**src/rtl/fifo_pkg.sv**
```systemverilog
// Shared FIFO types and sizing: counter width, depth and the controller state encoding.
package fifo_pkg;

   localparam int unsigned COUNT_N = 3;
   localparam int unsigned DEPTH   = 2 ** COUNT_N;

   // One extra bit so a full FIFO is distinguishable from an empty one.
   typedef logic [COUNT_N:0] counter_t;

   localparam logic TRUE  = 1'b1;
   localparam logic FALSE = 1'b0;

   typedef enum logic [1:0] {
      ST_EMPTY   = 2'd0,
      ST_PARTIAL = 2'd1,
      ST_FULL    = 2'd2
   } fifo_state_e;

endpackage

```
**src/rtl/sticky_flag.sv**
```systemverilog
// Sticky error bit: set wins over a same-cycle clear; async active-high reset.
module sticky_flag (
   input  logic i_clk,
   input  logic i_rst,
   input  logic i_set,
   input  logic i_clr,
   output logic o_q
);

   logic r_q;

   always_ff @(posedge i_clk or posedge i_rst) begin
      if (i_rst) begin
         r_q <= 1'b0;
      end else if (i_set) begin
         r_q <= 1'b1;
      end else if (i_clr) begin
         r_q <= 1'b0;
      end
   end

   assign o_q = r_q;

endmodule

```
**src/rtl/fifo_ctrl_fsm.sv**
```systemverilog
// Request-side FIFO controller: grants push/pop against full/empty, tracks state,
// level and watermarks, and records sticky overflow/underflow/desync errors.
module fifo_ctrl_fsm
   import fifo_pkg::*;
#(
   parameter int unsigned AF_MARGIN = 1,
   parameter int unsigned AE_MARGIN = 1
) (
   input  logic       i_clk,
   input  logic       i_rst,
   input  logic       i_push_req,
   input  logic       i_pop_req,
   input  logic       i_clr_err,
   input  logic       i_full,
   input  logic       i_empty,
   input  counter_t   i_count_push,
   input  counter_t   i_count_pop,
   output logic       o_push,
   output logic       o_pop,
   output logic       o_rd_valid,
   output counter_t   o_level,
   output logic       o_almost_full,
   output logic       o_almost_empty,
   output logic       o_overflow,
   output logic       o_underflow,
   output logic       o_desync_err,
   output logic [1:0] o_fsm_state
);

   localparam counter_t    AF_LEVEL    = counter_t'(DEPTH - AF_MARGIN);
   localparam counter_t    AE_LEVEL    = counter_t'(AE_MARGIN);
   localparam counter_t    LVL_LAST    = counter_t'(DEPTH - 1);
   localparam fifo_state_e ST_AFTER_1ST = (DEPTH == 1) ? ST_FULL : ST_PARTIAL;

   fifo_state_e r_state;
   fifo_state_e w_state_next;
   logic        r_rd_valid;
   logic        w_push;
   logic        w_pop;
   logic        w_desync;
   counter_t    w_level;

   // Grants are suppressed during reset so an in-flight request cannot move the pointers.
   assign w_pop   = i_pop_req & ~i_empty & ~i_rst;
   assign w_push  = i_push_req & (~i_full | w_pop) & ~i_rst;
   assign w_level = i_count_push - i_count_pop;

   always_comb begin
      w_state_next = r_state;
      unique case (r_state)
         ST_EMPTY: begin
            if (w_push && !w_pop) w_state_next = ST_AFTER_1ST;
         end
         ST_PARTIAL: begin
            if (w_push && !w_pop && w_level == LVL_LAST) begin
               w_state_next = ST_FULL;
            end else if (w_pop && !w_push && w_level == counter_t'(1)) begin
               w_state_next = ST_EMPTY;
            end
         end
         ST_FULL: begin
            if (w_pop && !w_push) w_state_next = ST_PARTIAL;
         end
         default: w_state_next = ST_EMPTY;
      endcase
   end

   always_ff @(posedge i_clk or posedge i_rst) begin
      if (i_rst) begin
         r_state    <= ST_EMPTY;
         r_rd_valid <= FALSE;
      end else begin
         r_state    <= w_state_next;
         r_rd_valid <= w_pop;
      end
   end

   assign w_desync = ((r_state == ST_EMPTY) != i_empty) | ((r_state == ST_FULL) != i_full);

   sticky_flag u_overflow (
      .i_clk (i_clk),
      .i_rst (i_rst),
      .i_set (i_push_req & ~w_push),
      .i_clr (i_clr_err),
      .o_q   (o_overflow)
   );

   sticky_flag u_underflow (
      .i_clk (i_clk),
      .i_rst (i_rst),
      .i_set (i_pop_req & ~w_pop),
      .i_clr (i_clr_err),
      .o_q   (o_underflow)
   );

   sticky_flag u_desync (
      .i_clk (i_clk),
      .i_rst (i_rst),
      .i_set (w_desync),
      .i_clr (i_clr_err),
      .o_q   (o_desync_err)
   );

   assign o_push         = w_push;
   assign o_pop          = w_pop;
   assign o_rd_valid     = r_rd_valid;
   assign o_level        = w_level;
   assign o_almost_full  = (w_level >= AF_LEVEL);
   assign o_almost_empty = (w_level <= AE_LEVEL);
   assign o_fsm_state    = r_state;

endmodule
```
**config.mk**
```make
export PLATFORM = ihp-sg13g2
export DESIGN_NAME = fifo_ctrl_fsm
export DESIGN_NICKNAME = d
export VERILOG_FILES = /design/src/rtl/fifo_pkg.sv /design/src/rtl/sticky_flag.sv /design/src/rtl/fifo_ctrl_fsm.sv
export SDC_FILE = /design/constraint.sdc
export NUM_CORES = 1
export LEC_CHECK = 0
export BUFFER_PORTS_ARGS = -buffer_cell sg13g2_buf_2
export CAP_MARGIN = 20
export CELL_PAD_IN_SITES_DETAIL_PLACEMENT = 0
export CELL_PAD_IN_SITES_GLOBAL_PLACEMENT = 2
export CORE_AREA = 24 24 87 90
export CTS_BUF_LIST = sg13g2_buf_4 sg13g2_buf_8
export CTS_CLUSTER_SIZE = 4
export DETAILED_ROUTE_END_ITERATION = 7
export DIE_AREA = 0 0 111 114
export GPL_TIMING_DRIVEN = 1
export PLACE_DENSITY_LB_ADDON = 0.1
export SYNTH_ARGS = -nofsm -noshare
export SYNTH_HDL_FRONTEND = slang
export SYNTH_SLANG_ARGS = --single-unit
```
**constraint.sdc**
```tcl
create_clock -name i_clk -period 1.3 [get_ports i_clk]
set_clock_uncertainty 0.2 [all_clocks]
set_input_delay 0 -clock i_clk [delete_from_list [all_inputs] [get_ports i_clk]]
set_output_delay 0 -clock i_clk [all_outputs]
set_load 0.02 [all_outputs]
```
**Yosys cells after proc, flatten, opt, wreduce, memory -nomap -nowiden**

Index checks and enable logic that the tools add are counted.

- Flip-flop bits (word level): 6
- Bits in latches: 0
- Bits in writable memories: 0
- Memory bits (read-only): 0
- Bits of input ports: 15
- Output and inout bits: 14
- Logic and storage cells: 50
- Memories: 0

- $add $sub $neg: 1
- Multipliers: 0
- Div/mod/pow operators: 0
- Order comparisons: 2
- Eq/ne operators: 9
- Shifts and indexed selects: 0
- Mux-type cells: 9
- Bitwise logic cells: 13
- Reduce and logical (&&, ||, !) cells: 11

Operators with widths:

| cell | count |
|---|---|
| $mux W2 | 4 |
| $and A1 B1 Y1 | 6 |
| $pmux W2 S3 | 1 |
| $reduce_bool A2 Y1 | 3 |
| $not A1 Y1 | 5 |
| $eq A4 B1 Y1 const B | 1 |
| $eq A4 B3 Y1 const B | 1 |
| $ge A4 B3 Y1 const B | 1 |
| $le A4 B1 Y1 const B | 1 |
| $logic_and A1 B1 Y1 | 4 |
| $mux W1 | 4 |
| $ne A2 B2 Y1 const B | 2 |
| $sub A4 B4 Y4 | 1 |
| $ne A3 B3 Y1 const B | 1 |
| $reduce_and A3 Y1 | 1 |
| $eq A2 B1 Y1 const B | 1 |
| $eq A2 B2 Y1 const B | 1 |
| $logic_not A1 Y1 | 2 |
| $logic_not A2 Y1 | 1 |
| $ne A1 B1 Y1 | 2 |
| $or A1 B1 Y1 | 2 |

**Depth between registers and ports, before layout**

Gate-level depths: netlist (run 1).

- Depth after elaboration: 12
- Gate-level depth with buffers: 5

**Hierarchy**

Synthesis (run 1) repeated with hierarchy kept, for this count alone.

- Cells, all modules: 79
- Area total of the unflattened synthesis: 1026.9 µm²

By module, submodules not included:

| module | times used | cells each | area an instance (µm²) | seq. area each (µm²) |
|---|---|---|---|---|
| fifo_ctrl_fsm | 1 | 67 | 803.7 | 147.0 |
| sticky_flag | 3 | 4 | 74.4 | 49.0 |

**Worst setup path before layout (run 1)**

No wires, ideal clock.

- Path type: reg-to-reg
- Start: reg r_state[0], in the netlist o_fsm_state[0]
- End: reg r_state[0], in the netlist o_fsm_state[0]
- Setup time: 0.127 ns
- Arrival time: 0.776 ns
- Required time: 0.973 ns
- Setup slack: 0.197 ns
- Cell stages (with the launch flop): 6
- Period minus slack after synthesis: 1.103 ns
- Path through: dfrbpq_1 > nor2b_1 > nand2_1 > or3_2 > and3_1 > o21ai_1

- Longest elaborated chain between the ends: 3

RTL lines:

| item | RTL line | source |
|---|---|---|
| start: declaration | fifo_ctrl_fsm.sv:35 | `fifo_state_e r_state;` |
| start signal: assignment | fifo_ctrl_fsm.sv:73 | `r_state <= w_state_next;` |
| $eq A2 B1 Y1 (tied with other cells) | fifo_ctrl_fsm.sv:50 | `unique case (r_state)` |
| $ne A3 B3 Y1 (no line) / $ne A2 B2 Y1 (equally long branches) | n/a |  |
| $reduce_and A3 Y1 (no line) | n/a |  |

Several ways; a longest one is shown, not always the timed one.
A chain may end at the register's enable or synchronous reset.

**Final worst setup path (run 1)**

- Start: in i_full
- End: reg u_overflow.r_q, in the netlist u_overflow.o_q

- Longest elaborated chain between the ends: 7

RTL lines:

| item | RTL line | source |
|---|---|---|
| start: declaration | fifo_ctrl_fsm.sv:14 | `input logic i_full,` |
| $not A1 Y1 (*) | fifo_ctrl_fsm.sv:45 | `assign w_push = i_push_req & (~i_full \| w_pop) & ~i_rst;` |
| $or A1 B1 Y1 (*) | fifo_ctrl_fsm.sv:45 |  |
| $and A1 B1 Y1 (*) (2 in series) | fifo_ctrl_fsm.sv:45 |  |
| $not A1 Y1 (*) | fifo_ctrl_fsm.sv:83 | `.i_set (i_push_req & ~w_push),` |
| $and A1 B1 Y1 (*) | fifo_ctrl_fsm.sv:83 |  |
| $mux W1 / $reduce_bool A2 Y1 (equally long branches) | n/a |  |
| end signal: assignment | sticky_flag.sv:14 | `r_q <= 1'b0;` |
| end signal: assignment | sticky_flag.sv:16 | `r_q <= 1'b1;` |
| end signal: assignment | sticky_flag.sv:18 | `r_q <= 1'b0;` |
| end: declaration | sticky_flag.sv:10 | `logic r_q;` |

Mark *: on every way between the ends. The rest lies on a longest branch, timed or not.

==> results of run 1 <==
[flip-flops by register name (all words and copies together), names as in the netlist]
signal           cells
o_fsm_state          2
o_rd_valid           1
u_desync.o_q         1
u_overflow.o_q       1
u_underflow.o_q      1
[cell type report]
class	count	area, µm²
clock buffers	3	43.5
fillers	265	2380
inverters	8	43.5
multi-input cells	64	651
flip-flops and latches	6	296
repair buffers	37	392
[worst max path at each step]
stage / depth (start not counted) / start / endpoint / slack, ns
final: 6 / i_full / u_overflow.o_q$_DFFE_PP0P_ / 0.07
after global routing: 5 / o_fsm_state[0]$_DFFE_PP0P_ / u_desync.o_q$_DFFE_PP0P_ / 0.004
after CTS: 5 / o_fsm_state[1]$_DFFE_PP0P_ / u_desync.o_q$_DFFE_PP0P_ / 0.04
after detailed placement: 6 / i_count_pop[2] / o_fsm_state[0]$_DFFE_PP0P_ / 0.16
after global placement: 5 / o_fsm_state[0]$_DFFE_PP0P_ / o_fsm_state[0]$_DFFE_PP0P_ / 0.13
after floorplan: 5 / o_fsm_state[0]$_DFFE_PP0P_ / o_fsm_state[0]$_DFFE_PP0P_ / 0.20
[worst max-delay path, stage by stage]
cell and delay [ns]:
dlygate4sd3_1 0.36, buf_2 0.10, and2_1 0.08, o21ai_1 0.09, o21ai_1 0.06, dlygate4sd3_1 0.38
[layer usage]
metal,GRT usage,up-vias
Metal5,0,-
Metal4,0,0
Metal3,0.0480,6
Metal2,0.0652,271
Metal1,-,349
[stage by stage]
stage / util / cells / power (W) / instance area, µm²
after global placement: 0.329 / 107 / 0.000422 / 1250
after CTS: 0.375 / 118 / 0.000563 / 1420
after detailed placement: 0.329 / 107 / 0.000420 / 1250
after global routing: 0.375 / 118 / 0.000588 / 1430
final: 0.375 / 118 / 0.000556 / 1430
after floorplan: - / 78 / 0.000353 / 989
[power by group]
| part | total (W) | switching (W) | internal [W] |
|---|---|---|---|
| clock | 0.000125 | 0.0000411 | 0.0000839 |
| sequential | 0.000257 | 0.00000405 | 0.000253 |
| combinational | 0.000174 | 0.0000883 | 0.0000853 |
| total | 0.000556 | 0.000133 | 0.000422 |
[cells in the final DEF, fill, tap and decap left out]
| cell | instances |
|---|---|
| inv_1 | 8 |
| buf_2 | 28 |
| nand4_1 | 1 |
| nand2_1 | 4 |
| nand2b_1 | 5 |
| xnor2_1 | 5 |
| nor3_1 | 3 |
| and2_1 | 2 |
| buf_4 | 3 |
| dfrbpq_1 | 5 |
| buf_1 | 1 |
| and4_2 | 1 |
| dlygate4sd3_1 | 8 |
| and3_1 | 2 |
| mux2_2 | 1 |
| o21ai_1 | 11 |
| nor4_1 | 2 |
| nand3b_1 | 1 |
| nor2b_2 | 1 |
| mux2_1 | 1 |
| or3_2 | 1 |
| dfrbpq_2 | 1 |
| a221oi_1 | 2 |
| nor2b_1 | 7 |
| xor2_1 | 1 |
| a21oi_1 | 3 |
| nor2_1 | 10 |
[timing repair]
action,CTS,global route
hold buffers,8,0
endpoints found under the setup margin,0,1
gates resized for setup,0,1
hold endpoints to repair,5,0
[cells by family (layout without fill, tap and decap cells)]
kind of cell / count (synthesis) / after routing
xor gates and xnor gates: 6 / 6
muxes: 2 / 2
AOI/OAI and AO/OA: 16 / 16
DFF: 6 / 6
buffers and inverters: 8 / 48
and+or+nand+nor: 40 / 40
==> metrics list, run 1 <==
- Outcome: finished, final reports clean
- The flow inserted 0 tap cells.
- Clock slew at the register clock pins of the worst setup and hold paths: 0.03 ns
* Routed length on Metal3: 1200 µm
- Wirelength per Cell: 21.1 µm
- At the end of routability-driven placement, the weighted congestion stood at 0.497.
- Measured against the total synthesized area, the mux share comes to 0.0385.
- Setup violations remaining at the end of the flow were counted as 0.
* Synth area leaders: dfrbpq_1 (30%), o21ai_1 (10%), nor2_1 (7.3%)
- Measured along the x axis, the die boundary spans 111 µm.
- The number of max-slew violations in the final report was 0.
* Ant. Diodes: 0
* Nature of the critical path startpoint: primary input
- The worst hold path terminates at o_fsm_state[1]$_DFFE_PP0P_.
* Layout overhead on the synthesized area: 44.2%
- Maximum fanout along the worst path: 5
- The first global-routing pass estimated 3830 µm of wire.
- Most frequent cell after synthesis: o21ai_1
- Wires add up to 2480 µm.
- Of the available clock period, the critical path in the final layout requires 0.944.
* Pin count of the biggest net entering global routing: 9
- Skew-Pair Late Insertion Delay: 0.16 ns
- Across all register-to-register paths, the minimum setup slack is 0.08 ns.
* Post CTS Setup Buffer Count: 0
* DRC violation count after routing: 0
* Max_cap viols: 0
* Cts bufs inserted: 3
- Clock tree from TritonCTS: built
* Worst hold path cell count: 5
* Syn nets: 93
* Number of library cell types mapped by synthesis: 22
* Max-fanout violation count: 0
- Dominant cell type by area after synthesis: dfrbpq_1
* Effective utilization at floorplan: 0.260
* Via total after detailed routing: 626
- The die covers 12700 µm².
- Reg-to-Reg End: u_desync.o_q$_DFFE_PP0P_
- Top Metal Used: Metal4
* Worst-case clock buffer depth: 2
- Xor and xnor fraction of the mapped netlist area: 0.0881
- Of the total synthesized cell area, the portion taken by AND, OR, NAND and NOR gates is 0.374.
- Overflow left after global routing: 0
* CORE AREA: 3800 µm²
- Across the VDD grid, the largest voltage drop is 0.736 mV.
* Die height: 114 µm
* Synthesized instance count: 78
- Summed over all nets, wire length on Metal4 after detailed routing comes to 18 µm.
* Arrival time reported for the critical path endpoint: 1.07 ns
- Dominant combinational cell family by area after synthesis: simple AND/OR/NAND/NOR gates
- Std cell rows: 16
- Hold is met by 0.0331 ns.
* Setup slack of the critical path after layout: 0.0732 ns
- Number of levels in the clock H-tree: 1
- Count of final hold-check violations: 0
* Power per Cell Area: 390 nW/µm²
- Adding up every negative setup slack in the final design gives 0 ns.
- Primary FF master, synth: dfrbpq_1
* Sequential area share after synthesis: 0.297
- CTS saw 6 sinks.
- The average instance in the mapped netlist occupies 12.7 µm².
* Worst Reg2Reg Path Length in Cells: 5
- The startpoint identified for the worst register-to-register timing path is o_fsm_state[0]$_DFFE_PP0P_.
- After synthesis, the most frequently instantiated cells are o21ai_1 (11), nor2_1 (10), inv_1 (8).
- The share of synthesized area in the top cell type comes to 0.297.
- Nets@finish: 135
- Iteration-0 DRC count of the detailed router: 47
- Complex-gate fraction of the synthesized area: 0.158
- GRT Overall Usage: 0.0278
* Hold/Removal Path Class: in2reg
* Average via count per standard cell: 5.31
- At the worst endpoint, the required time is 1.14 ns.
- Least-Margin Pin Slew: 0.225 ns
* Post-Synthesis Cell Area: 989 µm²
* Pre-Repair DR Iteration Count: 4
- The worst pin sits at a relative slew slack of 0.910.
- For this run, the number of Yosys warnings is 1.
* Vias in the first global route: 664
- The number of antenna violations at the first check in global routing was 0.
* Root buffer cell: buf_4
- Synthesis inferred 6 register bits.
* Leakage power: 155 nW
- Count of input and output buffers: 28
* Fraction of final layout cells with drive strength greater than 1: 0.305
* Final min period: 1.23 ns
* Worst min-delay path startpoint: i_empty
- STA classifies the critical path endpoint as a flop.
* Post-DRT Antenna Nets: 0
* Start-to-end type of the worst setup path: in2reg
- I/O pins: 29
- OpenSTA, run right after detailed placement, puts the worst setup slack at 0.164 ns.
- Unrepaired setup endpoints after global routing: no
- Max Clk Rate: 0.815 GHz
- Wire length on Metal2: 1260 µm
No activity file was read; power rests on OpenSTA's default activity.
==> run 2: changes to the inputs <==
Settings changed: BUFFER_PORTS_ARGS -buffer_cell sg13g2_buf_2 to not set, DONT_BUFFER_PORTS set to 1.
==> run 2 against run 1 <==
The run now ends with negative hold slack unresolved. Sequential power rose by 2%. Wire length increased by 0.85%. Sequential share of layout area increased by 2.6 points. Critical path depth stayed put. Highest routed layer unchanged. First-iteration DRC count fell by 62%. Clock-buffer cell count is the same. Fmax up 0.95%. Register-to-register slack better by 0.18 ns. Total power shrank 6.2%.
==> metrics list, run 2 (synthesis gave the netlist of run 1 again) <==
- Metal2 demand-to-capacity share in global routing: 0.0617 (-0.00347)
* Count of final hold-check violations: 1 (+1)
- The ratio of cells with drive above 1 in the final layout is 0.0825 (-0.223).
- Setup repair after global routing left no endpoint under its margin.
- Vias in the first global route: 612 (-7.8%)
- I/O pins: 29 (unchanged)
- Hold/Removal Path Class: in2out
- The number of setup violations in the final report is 0 (unchanged).
- The post-detailed-route count of antenna-violating nets is 0 (unchanged).
- The buffer count from post-CTS setup fixing came to 0 (unchanged).
* Wirelength per Cell: 25.8 µm (+23%)
- Iteration-0 DRC count of the detailed router: 18 (-62%)
* Dpl ws: 0.240 ns (+0.0763 ns)
- The switching power as a share of total power was 0.235 (-0.00546).
- Crit-path max cell delay: 0.38 ns (about the same)
- The net switching power figure is 0.000122 W (-8.3%).
* Std cell rows: 16 (unchanged)
- The post-route worst hold slack was -0.0121 ns (-0.0452 ns).
- Worst-case clock buffer depth: 2 (unchanged)
- Final cycle utilization of the critical path: 0.935 (-0.00886)
* Number of flip-flops in the largest register: 2 (unchanged)
- The ratio of routed vias to standard cells is 5.80 (+9.4%).
* Relative contribution of combinational cells to total power: 0.258 (-0.054)
* Chip width: 111 µm (unchanged)
- Gate family responsible for the most delay along the worst path: buffers and inverters
* Skew-Pair Late Insertion Delay: 0.16 ns (about the same)
- Leakage power: 164 nW (+5.8%)
- Critical Path Sink Type: flop
- First-pass GRT wire length: 3870 µm (+0.94%)
- The critical-path maximum fanout came to 3 (-2).
- The area enclosed by the die boundary came to 12700 µm² (unchanged).
* Pre-Repair DR Iteration Count: 4 (unchanged)
- The transition time at the pin with the least slew margin came to 0.236 ns (+0.0113 ns).
- The final reports fail on negative hold slack.
- Count of input and output buffers: 0 (-100%)
- Antenna violations before repair: 0 (unchanged)
- Max Clk Rate: 0.823 GHz (+0.95%)
* Max Transition Viols Final: 0 (unchanged)
- The clock share of power was 0.240 (+0.015).
- Clock Sinks: 6 (unchanged)
* Area taken by multi-input logic gates: 651 µm² (unchanged)
- Fill cell count: 270 (+1.9%)
- The worst-case headroom to the max-slew limit is 0.906 (-0.00449).
* Clock slew at the register clock pins of the worst setup and hold paths: 0.03 ns (about the same)
* Internal Power: 0.000399 W (-5.5%)
* Maximum VDD drop: 4.59 mV (+520%)
- Die height: 114 µm (unchanged)
- Relative contribution of sequential cells to total power: 0.502 (+0.039)
* Cts bufs inserted: 3 (unchanged)
* Overflow left after global routing: 0 (unchanged)
- The global routing stage identified its most utilized layer as Metal2.
- Most common library cell in the layout ignoring fill and taps: dlygate4sd3_1
* CORE AREA: 3800 µm² (unchanged)
- Ordered cell list for the critical path: dlygate4sd3_1 -> nand2b_1 -> and2_1 -> o21ai_1 -> dlygate4sd3_1 -> o21ai_1
- Pin count of the biggest net entering global routing: 9 (unchanged)
- Ant. Diodes: 0 (unchanged)
- The count of vias placed by the detailed router was 563 (-10%).
- The final-stage net count was 114 (-16%).
* Sum of negative setup slack: 0 ns (unchanged)
- Max_cap viols: 0 (unchanged)
* Commonest cells after routing, fill and taps aside: dlygate4sd3_1 (12), o21ai_1 (11), nor2_1 (10)
- The max-fanout violation count came to 0 (unchanged).
- Post-detailed-placement half-perimeter wirelength: 2200 µm
- The effective utilization at floorplan came to 0.260 (unchanged).
- The number of well taps was 0 (unchanged).
- The number of buffer and inverter stages on the critical path was 2 (-1).
- GRT Overall Usage: 0.0287 (+0.000904)
- Root buffer cell: buf_4
- The total detailed-routing wirelength is 2510 µm (+0.85%).
- The worst-case setup margin in the final layout came to 0.0847 ns (+0.0115 ns).
- Layout overhead on the synthesized area: 27.3%
- The slowest stage of the critical path is the dlygate4sd3_1 cell.
- Arrival time reported for the critical path endpoint: 1.05 ns (-0.02 ns)
- DRC violation count after routing: 0 (unchanged)
* Sequential cell area: 294 µm² (-0.61%)
* Outcome: finished, violations left
* Nature of the critical path startpoint: primary input
- TritonCTS built the clock tree.
- Number of levels in the clock H-tree: 1 (unchanged)
- GR Layer Usage Metal4: 0 (unchanged)
- GR Util Metal3: 0.0537 (+0.00568)
* Start-to-end type of the worst setup path: in2reg
* Final min period: 1.22 ns (-0.0115 ns)
* Routability congestion estimate: 0.500 (+0.68%)
* Power per Cell Area: 414 nW/µm² (+6.2%)
- WP data required: 1.14 ns (about the same)
## run 2: cell count changes in the layout (fill, tap and decap cells not counted), sizes merged
cell         change
buf             -25
dlygate4sd3      +4
## run 2: routing by layer
metal	routed length [µm]	up-vias
Metal1	-	312
Metal2	1260	249
Metal3	1240	2
Metal4	3	0
Metal5	0	-
## run 2: path summary, 6_finish.rpt
check / from / slack [ns] / cells after the start / end
max in group asynchronous: i_rst / 0.57 / 2 / u_desync.o_q$_DFFE_PP0P_
worst min register to register: u_underflow.o_q$_DFFE_PP0P_ / 0.16 / 2 / u_underflow.o_q$_DFFE_PP0P_
worst max-delay path: i_pop_req / 0.08 / 6 / u_overflow.o_q$_DFFE_PP0P_
min in group asynchronous: i_rst / 0.31 / 2 / o_fsm_state[1]$_DFFE_PP0P_
worst min-delay path: i_count_push[0] / -0.01 / 2 / o_level[0]
worst max register to register: o_fsm_state[0]$_DFFE_PP0P_ / 0.26 / 5 / o_fsm_state[0]$_DFFE_PP0P_
## run 2: power groups by stage
stage | registers (W) | logic (W) | clock network, W
3_3_place_gp | 0.000265 | 0.000113 | 0
2_1_floorplan | 0.000265 | 0.0000879 | 0
3_5_place_dp | 0.000265 | 0.000112 | 0
5_1_grt | 0.000263 | 0.000152 | 0.000141
4_1_cts | 0.000263 | 0.000138 | 0.000130
6_report | 0.000262 | 0.000134 | 0.000125
## run 2: cell type report
class,instances,area share
flip-flops and latches,6,0.233
clock buffers,3,0.0346
inverters,8,0.0360
repair buffers,16,0.179
multi-input cells,64,0.517
## run 2: per-stage QoR
step / area [µm²] / hold WS [ns] / instances / utilization / total power (W)
after global placement: 1020 / -0.124 / 82 / 0.268 / 0.000378
after global routing: 1260 / 0.0242 / 97 / 0.331 / 0.000556
final: 1260 / -0.0121 / 97 / 0.331 / 0.000522
after CTS: 1260 / 0.00217 / 97 / 0.331 / 0.000531
after detailed placement: 1020 / -0.119 / 82 / 0.268 / 0.000377
after floorplan: 989 / -0.139 / 78 / - / 0.000353
## run 2: repair_timing
action / CTS / global route
hold buffers: 12 / 0
setup endpoints to repair: 0 / 2
endpoints found under the hold margin: 14 / 0
gates resized for setup: 0 / 1
==> run 3: changes to the inputs <==
Settings changed: PLACE_DENSITY set to 0.69, PLACE_DENSITY_LB_ADDON 0.1 to not set.
==> run 3 against run 2 <==
The flow still finishes with violations (negative hold slack). Sequential share of layout area down 0.97 points. Via count rose by 2.5%. Utilization rose by 1.4 points. Global-route usage up 0.14 points. Combinational power grew 6%. Largest cell class unchanged. Register-to-register slack about the same. Largest power group unchanged. First-iteration DRC count is 94% higher. Final area is 4.3% higher.
==> metrics list, run 3 (synthesis gave the netlist of run 1 again) <==
* Ant. Diodes: 0 (unchanged)
- Worst hold slack: -0.0219 ns (-0.00980 ns)
* Clock Sinks: 6 (unchanged)
- Pin count of the biggest net entering global routing: 9 (unchanged)
- The Metal2 usage in global routing was 0.0667 (+0.00501).
- The effective utilization at floorplan is 0.260 (unchanged).
- Broken down by cell family, the worst path's largest delay share belongs to buffers and inverters.
- GR Layer Usage Metal4: 0 (unchanged)
- Relative to the synthesized area, the layout overhead comes to 32.8%.
- The maximum count of clock buffers along a single path came to 2 (unchanged).
* Post-detailed-placement half-perimeter wirelength: 2080 µm (-5.2%)
* Max stage delay cell, worst path: dlygate4sd3_1
- The number of iterations in the first detailed-routing pass is 3 (-1).
- WP data required: 1.13 ns (about the same)
* Well-Tap Cells: 0 (unchanged)
- Failing checks: negative hold slack
- Post-DRT Antenna Nets: 0 (unchanged)
- Clock tree from TritonCTS: built
- The per-cell routed wire length came to 26.3 µm (+2.0%).
* Number of endpoints failing setup at the final stage: 0 (unchanged)
* Dpl ws: 0.229 ns (-0.0108 ns)
- Leakage power: 163 nW (-0.69%)
* Antenna violations before repair: 0 (unchanged)
- The wire length of the first global-routing pass is 4060 µm (+5.0%).
- Nets@finish: 118 (+3.5%)
- Number of gates resized after cts: 0 (unchanged)
- The ratio of total power to cell area was 407 nW/µm² (-1.8%).
- Root buffer cell: buf_4
* Least-Margin Pin Slew: 0.238 ns (+0.00210 ns)
- By startpoint and endpoint, the worst setup path is classified as in2reg.
- The Metal3 capacity usage during global routing is 0.0548 (+0.00114).
- The post-route cell area was 1310 µm² (+4.3%).
- Worst slew margin relative to its limit: 0.905 (about the same)
- Cts bufs inserted: 3 (unchanged)
* Skew-Pair Late Insertion Delay: 0.16 ns (about the same)
* Nature of the critical path startpoint: primary input
- DRC violation count after routing: 0 (unchanged)
- The total track usage came to 0.0301 (+0.00140).
* Max Clk Rate: 0.825 GHz (+0.27%)
* Max-fanout violation count: 0 (unchanged)
* Most common library cell in the layout ignoring fill and taps: dlygate4sd3_1
- Commonest cells after routing, fill and taps aside: dlygate4sd3_1 (15), o21ai_1 (11), nor2_1 (10)
- Final min period: 1.21 ns (-0.00332 ns)
- Maximum fanout along the worst path: 4 (+1)
- The sum of negative setup slack was 0 ns (unchanged).
* Max Transition Viols Final: 0 (unchanged)
* Die height: 114 µm (unchanged)
* Chip width: 111 µm (unchanged)
* Final cycle utilization of the critical path: 0.932 (-0.00255)
- Buf+Inv Stages, Crit Path: 2 (unchanged)
- The via count of the first global-routing pass came to 584 (-4.6%).
- Count of final hold-check violations: 2 (+1)
- Count of input and output buffers: 0 (unchanged)
- The count of vias placed by the detailed router came to 577 (+2.5%).
* Clock slew at the register clock pins of the worst setup and hold paths: 0.03 ns (about the same)
- Die Outline Area: 12700 µm² (unchanged)
- Fraction of final layout cells with drive strength greater than 1: 0.0693 (-0.0132)
* Fill cell count: 255 (-5.6%)
- The placeable core region was 3800 µm² (unchanged).
- STA classifies the critical path endpoint as a flop.
* Power Total: 0.000534 W (+2.5%)
- Std cell rows: 16 (unchanged)
- The worst-case setup margin in the final layout is 0.0881 ns (+0.00332 ns).
- The max capacitance violation total is 0 (unchanged).
* Ordered cell list for the critical path: dlygate4sd3_1 -> nor2_1 -> dlygate4sd3_1 -> o21ai_1 -> and3_1 -> o21ai_1
- Layer with the highest usage after global routing: Metal2
* DRT Wirelength: 2660 µm (+6.2%)
- Arrival time reported for the critical path endpoint: 1.05 ns (about the same)
* Maximum VDD drop: 3.72 mV (-19%)
- The remaining global-route overflow was 0 (unchanged).
- Routability congestion estimate: 0.532 (+6.3%)
- Number of levels in the clock H-tree: 1 (unchanged)
- The flip-flop count of the largest register after layout came to 2 (unchanged).
- I/O pins: 29 (unchanged)
- Setup repair after global routing left no endpoint under its margin.
- Outcome: finished, violations left
- The ratio of routed vias to standard cells was 5.71 (-1.6%).
- Crit-path max cell delay: 0.40 ns (+0.02 ns)
- The post-placement cell area is 1020 µm² (unchanged).
- The detailed router's first-iteration violation count came to 35 (+17).
- Hold/Removal Path Class: in2reg
-- run 3: path summary, 6_finish.rpt --
path,start,to,slack [ns],cells after the start
setup reg to reg,o_fsm_state[0]$_DFFE_PP0P_,o_fsm_state[0]$_DFFE_PP0P_,0.27,5
max in group asynchronous,i_rst,o_rd_valid$_DFF_PP0_,0.43,3
min in group asynchronous,i_rst,u_underflow.o_q$_DFFE_PP0P_,0.45,3
hold reg to reg,o_fsm_state[1]$_DFFE_PP0P_,o_fsm_state[1]$_DFFE_PP0P_,0.12,2
setup / recovery,i_count_pop[2],o_fsm_state[0]$_DFFE_PP0P_,0.09,6
hold / removal,i_empty,u_overflow.o_q$_DFFE_PP0P_,-0.02,4
-- run 3: layout make-up --
| class | instances | area [µm²] | area share |
|---|---|---|---|
| Sequential cell | 6 | 294 | 0.224 |
| Inverter | 8 | 43.5 | 0.0331 |
| Clock buffer | 3 | 43.5 | 0.0331 |
| Multi-Input combinational cell | 64 | 651 | 0.496 |
| Timing Repair Buffer | 20 | 281 | 0.214 |
-- run 3: power breakdown --
part	internal (W)	total [W]	switching [W]
Combinational	0.0000671	0.000142	0.0000753
Sequential	0.000253	0.000262	0.00000896
Clock	0.0000840	0.000130	0.0000459
-- run 3: tightest hold or removal path, stage by stage --
cell and delay, ns:
nand2b_1 0.07, and2_1 0.10, o21ai_1 0.06, o21ai_1 0.04
-- run 3: layer usage --
layer,part of all wire,up-vias,wire (µm)
Metal4,0.011,0,28
Metal3,0.52,4,1370
Metal2,0.47,254,1260
Metal5,0,-,0
Metal1,-,319,-
-- run 3: timing repair --
action	4_1_cts	5_1_grt
hold buffers	15	1
endpoints found under the setup margin	0	1
setup buffers	0	1
endpoints found under the hold margin	14	1
-- run 3: through the flow --
step | utilization | hold slack, ns | cells
floorplan | - | -0.139 | 78
global placement | 0.268 | -0.123 | 82
detailed placement | 0.268 | -0.122 | 82
CTS | 0.344 | 0.00337 | 100
global route | 0.345 | 0.0429 | 101
finish | 0.345 | -0.0219 | 101
